<file path="config.mk">
export PLATFORM = ihp-sg13g2
export DESIGN_NAME = uart_rx_fifo
export DESIGN_NICKNAME = d
export VERILOG_FILES = /design/src/rtl/uart_rx_fifo.sv
export SDC_FILE = /design/constraint.sdc
export NUM_CORES = 1
export LEC_CHECK = 0
export BUFFER_PORTS_ARGS = -buffer_cell sg13g2_buf_4
export CORE_AREA = 20 20 275 278
export DETAILED_ROUTE_END_ITERATION = 8
export DIE_AREA = 0 0 295 298
export PLACE_DENSITY = 0.41
export SYNTH_ARGS = -nofsm -noshare
export SYNTH_HDL_FRONTEND = slang
export SYNTH_SLANG_ARGS = --single-unit
</file>
<file path="constraint.sdc">
create_clock -name clk -period 1.8 [get_ports clk]
set_input_delay 0.36 -clock clk [delete_from_list [all_inputs] [get_ports clk]]
set_output_delay 0.36 -clock clk [all_outputs]
set_load 0.02 [all_outputs]
</file>
<file path="src/rtl/uart_rx_fifo.sv">
// 8N1 UART receiver: 2-flop synchronizer, mid-bit sampling FSM, and a small
// first-word-fall-through byte FIFO with a valid/ready read port.
//
// state     | meaning
// IDLE      | line idle, waiting for a falling edge on rxs
// START     | half-bit wait, then re-check start bit (glitch filter)
// DATA      | sampling 8 data bits LSB-first at bit centres
// STOP      | sampling the stop bit; push byte or flag framing error
// WAIT_IDLE | after a framing error, wait for the line to return high
module uart_rx_fifo #(
    parameter int CLKS_PER_BIT = 434,
    parameter int FIFO_DEPTH   = 16
) (
    input  logic                          clk,
    input  logic                          reset,
    input  logic                          rx,
    output logic [7:0]                    rd_data,
    output logic                          rd_valid,
    input  logic                          rd_ready,
    output logic [$clog2(FIFO_DEPTH):0]   fifo_count,
    output logic                          frame_err,
    output logic                          overflow
);

    localparam int PW = $clog2(FIFO_DEPTH);
    localparam int CW = PW + 1;
    localparam logic [15:0] HALF_M1 = 16'(CLKS_PER_BIT / 2 - 1);
    localparam logic [15:0] FULL_M1 = 16'(CLKS_PER_BIT - 1);

    typedef enum logic [2:0] {
        IDLE      = 3'd0,
        START     = 3'd1,
        DATA      = 3'd2,
        STOP      = 3'd3,
        WAIT_IDLE = 3'd4
    } state_t;

    logic        rx_meta;
    logic        rxs;

    state_t      state;
    state_t      state_nxt;
    logic [15:0] cnt;
    logic [15:0] cnt_nxt;
    logic [2:0]  idx;
    logic [2:0]  idx_nxt;
    logic [7:0]  sh;
    logic [7:0]  sh_nxt;
    logic        push_nxt;
    logic        fe_nxt;
    logic        push_req;

    logic [7:0]    mem [FIFO_DEPTH];
    logic [PW-1:0] wr_ptr;
    logic [PW-1:0] rd_ptr;
    logic          pop;
    logic          push_ok;

    // Both flops reset high so a reset never fabricates a start edge.
    always_ff @(posedge clk) begin
        if (reset) begin
            rx_meta <= 1'b1;
            rxs     <= 1'b1;
        end else begin
            rx_meta <= rx;
            rxs     <= rx_meta;
        end
    end

    always_ff @(posedge clk) begin
        if (reset) begin
            state     <= IDLE;
            cnt       <= '0;
            idx       <= '0;
            sh        <= '0;
            push_req  <= 1'b0;
            frame_err <= 1'b0;
        end else begin
            state     <= state_nxt;
            cnt       <= cnt_nxt;
            idx       <= idx_nxt;
            sh        <= sh_nxt;
            push_req  <= push_nxt;
            frame_err <= fe_nxt;
        end
    end

    always_comb begin
        state_nxt = state;
        cnt_nxt   = cnt;
        idx_nxt   = idx;
        sh_nxt    = sh;
        push_nxt  = 1'b0;
        fe_nxt    = 1'b0;
        case (state)
            IDLE: begin
                if (!rxs) begin
                    state_nxt = START;
                    cnt_nxt   = HALF_M1;
                end
            end
            START: begin
                if (cnt == '0) begin
                    if (rxs) begin
                        state_nxt = IDLE;
                    end else begin
                        state_nxt = DATA;
                        cnt_nxt   = FULL_M1;
                        idx_nxt   = '0;
                    end
                end else begin
                    cnt_nxt = cnt - 16'd1;
                end
            end
            DATA: begin
                if (cnt == '0) begin
                    sh_nxt  = {rxs, sh[7:1]};
                    cnt_nxt = FULL_M1;
                    if (idx == 3'd7) begin
                        state_nxt = STOP;
                    end else begin
                        idx_nxt = idx + 3'd1;
                    end
                end else begin
                    cnt_nxt = cnt - 16'd1;
                end
            end
            STOP: begin
                if (cnt == '0) begin
                    if (rxs) begin
                        push_nxt  = 1'b1;
                        state_nxt = IDLE;
                    end else begin
                        fe_nxt    = 1'b1;
                        state_nxt = WAIT_IDLE;
                    end
                end else begin
                    cnt_nxt = cnt - 16'd1;
                end
            end
            WAIT_IDLE: begin
                if (rxs) begin
                    state_nxt = IDLE;
                end
            end
            default: begin
                state_nxt = IDLE;
            end
        endcase
    end

    // sh is stable for many cycles after the stop bit, so the push reads it directly.
    assign rd_valid = (fifo_count != '0);
    assign rd_data  = rd_valid ? mem[rd_ptr] : 8'h00;
    assign pop      = rd_valid & rd_ready;
    assign push_ok  = push_req & ((fifo_count < CW'(FIFO_DEPTH)) | pop);

    always_ff @(posedge clk) begin
        if (push_ok) begin
            mem[wr_ptr] <= sh;
        end
    end

    always_ff @(posedge clk) begin
        if (reset) begin
            wr_ptr     <= '0;
            rd_ptr     <= '0;
            fifo_count <= '0;
            overflow   <= 1'b0;
        end else begin
            if (push_ok) begin
                wr_ptr <= wr_ptr + PW'(1);
            end
            if (pop) begin
                rd_ptr <= rd_ptr + PW'(1);
            end
            if (push_ok && !pop) begin
                fifo_count <= fifo_count + CW'(1);
            end else if (pop && !push_ok) begin
                fifo_count <= fifo_count - CW'(1);
            end
            if (push_req && !push_ok) begin
                overflow <= 1'b1;
            end
        end
    end

endmodule

</file>
Word-level counts from Yosys, hierarchy flattened
Memory sizes are Yosys's and may differ from the RTL's. A register that Yosys moved wholly into a read port is not among the register bits.
Cells that the tools add are included.
{"block": "totals", "mem_count": 1, "latch_bits": 0, "elab_cells": 85, "ff_bits": 48, "mem_bits_rw": 128, "mem_bits_ro": 0}
{"memory": "mem", "depth": 16, "width": 8, "rd": 1, "rd_clocked_by_memory_dff": 1, "write_ports": 1, "line": "53", "text": "logic [7:0] mem [FIFO_DEPTH];"}
{"block": "classes", "reduce_logical": 16, "mux": 29, "eq_ne": 15, "div": 0, "addsub": 6, "order_cmp": 1, "n_shift": 0, "mul": 0, "n_bitwise": 5}
{"operator": "two-way mux 16 bit", "count": 5}
{"operator": "one-hot mux 16 bit (4 select lines)", "count": 1}
{"operator": "two-way mux 3 bit", "count": 11}
{"operator": "inequality test 2 bit (second input constant)", "count": 9}
{"operator": "zero test 16 bit", "count": 1}
{"operator": "subtractor 16 x 1 -> 16 bit (second input constant)", "count": 1}
{"operator": "one-hot mux 3 bit (5 select lines)", "count": 1}
{"operator": "two-way mux 5 bit", "count": 2}
{"operator": "adder 4 x 1 -> 4 bit (second input constant)", "count": 2}
{"operator": "two-way mux 4 bit", "count": 2}
{"operator": "two-way mux 8 bit", "count": 1}
{"operator": "equality test 3 x 2 -> 1 bit (second input constant)", "count": 2}
{"operator": "equality test 3 bit (second input constant)", "count": 2}
{"operator": "one-hot mux 3 bit (2 select lines)", "count": 1}
{"operator": "AND reduction 6 bit", "count": 1}
{"operator": "adder 5 x 1 -> 5 bit (second input constant)", "count": 1}
{"operator": "< comparator 5 bit (second input constant)", "count": 1}
{"operator": "AND reduction 5 bit", "count": 1}
{"operator": "nonzero test 5 bit", "count": 1}
{"operator": "subtractor 5 x 1 -> 5 bit (second input constant)", "count": 1}
{"operator": "two-way mux 1 bit", "count": 4}
{"operator": "AND reduction 4 bit", "count": 1}
{"operator": "nonzero test 2 bit", "count": 2}
{"operator": "nonzero test 4 bit", "count": 1}
{"operator": "12 further kinds", "count": 17}

Logic depth before layout (Yosys ltp)
Gate-level depths: netlist of the first run.
{"block": "logic_depth", "ltp_word": 8, "ltp_mapped": 8, "mapped_depth_nobuf": 5}

Worst setup path after synthesis of the first run
Ideal clock, no wire load.
{"block": "synth_path", "path_type": "register to output", "from": "reg with a tool-made name", "to": "out rd_data[0]", "slack_ps": 335, "required_ps": 1440, "path_buffers": 2, "arrival_ps": 1105, "path_stages_with_launch": 6, "cell_sequence": "dfrbpq_1 -> buf_1 -> buf_2 -> mux4_1 -> mux4_1 -> and2_1"}
{"element": "to (decl)", "line": "17", "text": "output logic [7:0] rd_data,"}

==> results of run 1 <==
==> repair_timing <==
item / CTS / global route
setup buffers: 5 / 3
resized for setup: 14 / 13
pin swaps: 1 / 1
endpoints found under the setup margin: 8 / 8
==> layout make-up <==
| type | instances | area, sq um |
|---|---|---|
| clock buffer | 49 | 1500 |
| tie | 180 | 1310 |
| inverter | 14 | 76.2 |
| fill | 4204 | 45000 |
| clock inverter | 12 | 65.3 |
| sequential | 180 | 8820 |
| multi-input combinational | 440 | 6440 |
| timing repair buffer | 99 | 1190 |
==> how the worst max path moves through the flow <==
stage	end	start	slack, ns	cells after the start
after global placement	rd_data[5]	flop	0.25	6
after global routing	rd_data[5]	flop	-0.05	6
after CTS	rd_data[7]	flop	-0.02	6
after floorplan	rd_data[0]	flop	0.33	5
after detailed placement	rd_data[0]	flop	0.24	5
final	rd_data[5]	flop	0.04	6
==> cell usage after synthesis <==
cell type,number
sg13g2_nand4_1,13
sg13g2_a22oi_1,4
sg13g2_nor2b_1,4
sg13g2_buf_2,9
sg13g2_nand3_1,9
sg13g2_mux2_1,131
sg13g2_or2_2,2
sg13g2_buf_8,4
sg13g2_nor2_2,1
sg13g2_a21oi_2,2
sg13g2_nor4_2,4
sg13g2_xor2_1,8
sg13g2_and3_1,5
sg13g2_o21ai_1,22
sg13g2_mux4_1,39
sg13g2_nand3b_1,3
sg13g2_nand2_2,2
sg13g2_a21oi_1,34
sg13g2_nand2_1,43
sg13g2_buf_4,6
sg13g2_dfrbpq_1,180
sg13g2_buf_1,49
sg13g2_buf_16,2
sg13g2_tiehi,1
sg13g2_nor2_1,43
sg13g2_nor4_1,6
sg13g2_a221oi_1,5
sg13g2_and4_1,3
sg13g2_or2_1,4
sg13g2_inv_1,14
sg13g2_a21o_1,4
sg13g2_nand2b_1,9
sg13g2_nor2b_2,1
sg13g2_xnor2_1,4
sg13g2_nor3_1,20
sg13g2_and2_1,15
==> power groups by stage <==
stage,clock network (uW),logic [uW],registers (uW)
2_1_floorplan,0,567,5570
3_3_place_gp,0,714,5600
3_5_place_dp,0,714,5600
4_1_cts,4100,736,5540
5_1_grt,4270,832,5550
6_report,4000,750,5540
==> sequential cells by signal (all words and copies together) (netlist names), named ones only <==
signal and count:
fifo_count 5, wr_ptr 4, push_req 1, rd_ptr 4
state 3, overflow 1, cnt 16, frame_err 1
rxs 1, mem 128, rx_meta 1, idx 3
sh 8
==> per-stage QoR <==
stage               setup WS [ns]  total power [uW]  instances
floorplan                   0.335              6140        884
global placement            0.251              6310        905
detailed placement          0.244              6310        905
CTS                       -0.0164             10400        971
global route              -0.0490             10600        974
finish                     0.0406             10300        974
==> per-layer routing <==
layer	vias up	global-route usage	share of wire
Metal1	3053	-	-
Metal2	2453	0.108	0.54
Metal3	22	0.0765	0.46
Metal4	0	0	0.0023
Metal5	-	0	0
==> logic make-up (layout without fill, tap and decap cells) <==
kind of cell           Yosys count  in the layout  share of synthesized area
AND/OR/NAND/NOR                187            187                      0.105
flip-flops                     180            180                      0.550
multiplexers                   170            170                      0.241
buffers and inverters           84            174                     0.0490
AO/OA/AOI/OAI                   71             71                     0.0439
XOR/XNOR                        12             12                     0.0109
other                            1            180                   0.000453
==> out/results.ini, run 1 <==
[place]
placement.io_buffers=19
final_weighted_congestion_of_routability_driven_global_placement=0.458
dpl-instance-area_sq_mm=0.0176
post-dp-hpwl_microns=20900

[routing]
num_vias=5528
drt-pass1-iter-count=4
drt_first_iter_violations=233
route.layer.metal2.wl_microns=15800
wl_metal4_microns=67
drt-total-wl_microns=29200
via_per_inst=5.68
postRouteAntennaNets=0
drc=0
wl_metal3_microns=13400
wl_per_cell_microns=30.0

[cts]
cts_hold_buffers_added=0
cts_max_level=5
clk-insertion-delay-late_ns=0.38
clockRootBuffer=sg13g2_buf_8
max-clock-path-buffers=3
cts_tree=built
cts_buffers=49
cts_num_sinks=180
clk_transition_reported_paths_ns=0.03

[setup_path]
timing.critical_path.from_type=flop
flop_to_flop_setup_slack_ns=0.31
critPathBufInv=3
crit_path_cell_trace=buf_8, buf_8, mux4_1, mux4_1, and2_1, buf_4
ff2ff_path_depth=6
reg2reg_to=cnt[4]
critPathRequiredTime_ns=1.44
critical_path_arrival_ns=1.40
crit_path_end_kind=primary output
cp_top_family=multiplexers
worst-setup-path-type=flop to primary output
critical_path.slowest_cell=sg13g2_mux4_1
crit_path_max_fo=6
timing.rr.start=cnt[6]
worst_path_largest_cell_delay_ns=0.26

[power_and_ir_drop]
clock_power_share=0.389
worst_vdd_rail_ir_drop_mv=3.91
internal_power_uw=8520
part_of_the_total_power_dissipated_in_combinational_logic=0.073
net_switching_uw=1770
switching_share=0.172
share_seq_of_total_power=0.538
power_dens_cells_mw_per_mm2=531
p_leak_uw=2.92

[cells_and_area]
most-common-layout-cells=sg13g2_tiehi, sg13g2_dfrbpq_1, sg13g2_mux2_1, sg13g2_buf_8, sg13g2_buf_1
postLayoutCellArea_sq_mm=0.0194
diodes=0
layout.nets=968
final_util=0.301
area.growth.synth_to_final_pct=21.0
share_of_post_route_cells_with_drive_strength_above_1=0.125
layout.cells.most_common=sg13g2_tiehi

[global_routing]
grt_remaining_overflow=0
vias_in_the_first_global_route=6094
grt_first_pass_wirelength_microns=44500
grt_start_max_net_pins=17
grt.total_usage=0.0454
grt_antenna_before_repair=0

[sta]
whs_ns=0.159
fanout_violations=1
finClkSkew_ns=0.0112
fin_setup_tns_ns=0
finalCriticalPeriod_ns=1.76
slew_headroom=0.863
hold_viol_final=0
timing.final.crit_share=0.977
timing_worst_slew_pin_value_ns=0.344
timing_max_transition_violations_final=0
max_freq_ghz=0.568
setup_viol=0
rsz0062_at_grt=true

[yosys]
yosysWarnings=1
ys_seq_elements=180
post_synth.cell_area_avg_sq_um=22.7
synth.top_cell.area_share=0.550
largest_cells_by_area_after_synthesis=sg13g2_dfrbpq_1, sg13g2_mux2_1, sg13g2_mux4_1
synth_cell_types=36
synth_cells=705
synth_area_sq_mm=0.0160
synth-seq-area-share=0.550
synthDominantAreaCellType=sg13g2_dfrbpq_1

[floorplan]
core_sq_mm=0.0644
start_util=0.249
die_width_microns=295
area_of_the_die_sq_mm=0.0879
pin_count=20
std_cell_rows=67
die_height_microns=298
nWellTaps=0

[outcome]
status=finished, violations left
violations=max-fanout violations

[min_path]
startpoint_of_the_worst_hold_path=rx
worstHoldPathType=input port to flop
hold-path-endpoint=rx_meta
timing.hold.worst_path_depth=2

[run]
max_cap_violation_count=0

Power figures use the tool's default switching activity.
==> run 2: changes to the inputs <==
--- a/config.mk
+++ b/config.mk
@@ -6,10 +6,11 @@
 export NUM_CORES = 1
 export LEC_CHECK = 0
 export BUFFER_PORTS_ARGS = -buffer_cell sg13g2_buf_4
-export CORE_AREA = 20 20 275 278
+export CORE_AREA = 18 18 273 276
 export DETAILED_ROUTE_END_ITERATION = 8
-export DIE_AREA = 0 0 295 298
+export DIE_AREA = 0 0 291 294
 export PLACE_DENSITY = 0.41
+export SETUP_SLACK_MARGIN = 0.1
 export SYNTH_ARGS = -nofsm -noshare
 export SYNTH_HDL_FRONTEND = slang
 export SYNTH_SLANG_ARGS = --single-unit
==> run 2 against run 1 <==
  * The flow finishes with violations (max-fanout violations, negative setup slack)
  * Power fell by 0.86%
  * Largest cell class unchanged
  * Via count decreased by 0.92%
  * Fmax fell by 5.2%
  * Critical endpoint is now rd_data[1]
  * Highest routed layer unchanged
  * Non-clock buffer count is 4 lower
==> out/results.ini, run 2 (same netlist as run 1, synthesis figures left out) <==
[routing]
num_vias=5477  ; -0.92%
drc=0  ; unchanged
drt-total-wl_microns=29100  ; -0.56%
postRouteAntennaNets=0  ; unchanged
wl_metal4_microns=65  ; -3.0%
wl_metal3_microns=13500  ; +1.2%
drt_first_iter_violations=209  ; -10%
via_per_inst=5.65  ; -0.51%
drt-pass1-iter-count=4  ; unchanged
wl_per_cell_microns=30.0  ; -0.15%
route.layer.metal2.wl_microns=15500  ; -2.0%

[power_and_ir_drop]
totalPowerFinal_uw=10200  ; -0.86%
internal_power_uw=8470  ; -0.57%
share_seq_of_total_power=0.544  ; +0.006
clock_power_share=0.389  ; about the same
p_leak_uw=2.98  ; +2.0%
net_switching_uw=1730  ; -2.3%
switching_share=0.170  ; -0.00249
part_of_the_total_power_dissipated_in_combinational_logic=0.067  ; -0.006
worst_vdd_rail_ir_drop_mv=4.86  ; +24%
power_dens_cells_mw_per_mm2=529  ; -0.35%

[sta]
timing.final.crit_share=1.03  ; +0.0541
rsz0062_at_grt=true
fanout_violations=1  ; unchanged
hold_viol_final=0  ; unchanged
max_freq_ghz=0.539  ; -5.2%
fin_ws_ns=-0.0568  ; -0.0974 ns
whs_ns=0.149  ; -0.0100 ns
timing_worst_slew_pin_value_ns=0.311  ; -0.0329 ns
timing_max_transition_violations_final=0  ; unchanged
slew_headroom=0.876  ; +0.0131
finClkSkew_ns=0.00842  ; -0.00278 ns
setup_viol=5  ; +5
finalCriticalPeriod_ns=1.86  ; +0.0974 ns

[cells_and_area]
postLayoutCellArea_sq_mm=0.0193  ; -0.51%
diodes=0  ; unchanged
layout.nets=964  ; -0.41%
largestRegisters=mem: 128 flops, cnt: 16 flops, sh: 8 flops
max_flop_register=mem
area.growth.synth_to_final_pct=20.4
most-common-layout-cells=sg13g2_tiehi, sg13g2_dfrbpq_1, sg13g2_mux2_1, sg13g2_buf_1
share_of_post_route_cells_with_drive_strength_above_1=0.119  ; -0.00670
largest_reg_flops=128  ; unchanged
num-fill-cells=4290  ; +2.0%
layout.cells.most_common=sg13g2_tiehi

[cts]
max-clock-path-buffers=3  ; unchanged
cts_buffers=49  ; unchanged
cts_tree=built
clk-insertion-delay-late_ns=0.38  ; about the same
clk_transition_reported_paths_ns=0.03  ; about the same
clockRootBuffer=sg13g2_buf_8
cts_num_sinks=180  ; unchanged
cts_hold_buffers_added=0  ; unchanged
cts_max_level=5  ; unchanged

[place]
dpl-instance-area_sq_mm=0.0175  ; -0.22%
final_weighted_congestion_of_routability_driven_global_placement=0.440  ; -3.9%
placement.io_buffers=19  ; unchanged
post-dp-hpwl_microns=20900  ; about the same

[min_path]
timing.hold.worst_path_depth=2  ; unchanged
hold-path-endpoint=cnt[8]
worstHoldPathType=input port to flop
startpoint_of_the_worst_hold_path=reset

[setup_path]
crit_path_max_fo=5  ; -1
worst-setup-path-type=flop to primary output
critPathRequiredTime_ns=1.44  ; about the same
reg2reg_to=cnt[4]
flop_to_flop_setup_slack_ns=0.33  ; +0.02 ns
timing.rr.start=cnt[0]
critical_path_arrival_ns=1.50  ; +0.10 ns
crit_path_end_kind=primary output
timing.critical_path.from_type=flop
ff2ff_path_depth=6  ; unchanged

[floorplan]
std_cell_rows=68  ; +1.5%
die_height_microns=294  ; -1.3%
start_util=0.245  ; -0.00366
pin_count=20  ; unchanged
die_width_microns=291  ; -1.4%
area_of_the_die_sq_mm=0.0856  ; -2.7%
core_sq_mm=0.0654  ; +1.5%
nWellTaps=0  ; unchanged

[outcome]
status=finished, violations left
violations=max-fanout violations, negative setup slack

[global_routing]
grt_first_pass_wirelength_microns=44600  ; +0.18%
grt_antenna_before_repair=0  ; unchanged
grt_remaining_overflow=0  ; unchanged
vias_in_the_first_global_route=6044  ; -0.82%
grt.total_usage=0.0467  ; +0.00133
grt_start_max_net_pins=17  ; unchanged

[run]
max_cap_violation_count=0  ; unchanged

[run 2: cell count changes in the layout (fill, tap and decap cells not counted)]
cell | previous run | this run
sg13g2_dfrbpq_1 | 177 | 178
sg13g2_buf_8 | 46 | 37
sg13g2_mux2_1 | 130 | 131
sg13g2_buf_1 | 44 | 45
sg13g2_mux2_2 | 1 | 0
sg13g2_dfrbpq_2 | 3 | 2
sg13g2_buf_2 | 20 | 22
sg13g2_buf_16 | 18 | 20
[run 2: what timing repair did]
action,CTS,global route
gates resized for setup,12,2
endpoints found under the setup margin,9,8
setup buffers,6,0
pin swaps,1,1
[run 2: critical path, cell delays in order (launching register included)]
cell and delay (ns):
sg13g2_dfrbpq_2 0.23, sg13g2_buf_16 0.10, sg13g2_buf_16 0.07, sg13g2_buf_1 0.09
sg13g2_mux4_1 0.24, sg13g2_mux4_1 0.22, sg13g2_and2_1 0.09, sg13g2_buf_4 0.08
[run 2: worst max path at each step]
stage          cells after the start  slack [ns]         end  from
2_1_floorplan                      5        0.33  rd_data[0]  flop
6_report                           7       -0.06  rd_data[1]  flop
5_1_grt                            6       -0.19  rd_data[4]  flop
3_3_place_gp                       6        0.20  rd_data[4]  flop
3_5_place_dp                       6        0.21  rd_data[4]  flop
4_1_cts                            6       -0.13  rd_data[4]  flop
[run 2: cell type report]
type,instances,area [sq um],share of cell area
clock buffers,49,1500,0.0779
clock inverters,12,65.3,0.00338
inverters,14,76.2,0.00395
multi-input cells,440,6430,0.333
flip-flops and latches,180,8820,0.457
tie cells,180,1310,0.0677
repair buffers,95,1090,0.0566
[run 2: layer usage]
layer | track usage | share of wire | vias to the layer above
Metal5 | 0 | 0 | -
Metal1 | - | - | 3041
Metal2 | 0.112 | 0.53 | 2424
Metal3 | 0.0782 | 0.47 | 12
Metal4 | 0 | 0.0022 | 0
[run 2: power groups by stage]
stage,Clock (uW),Sequential (uW),Combinational (uW)
after CTS,4050,5550,701
after detailed placement,0,5600,693
final,3970,5550,688
after global placement,0,5600,695
after floorplan,0,5570,567
after global routing,4250,5550,774
[run 2: per-stage QoR]
stage               utilization  TNS [ns]  setup slack (ns)  cells
floorplan                     -         0             0.335    884
global placement          0.268         0             0.200    903
detailed placement        0.268         0             0.207    903
CTS                       0.295    -0.727            -0.133    970
global route              0.295     -1.22            -0.192    970
finish                    0.295    -0.124           -0.0568    970
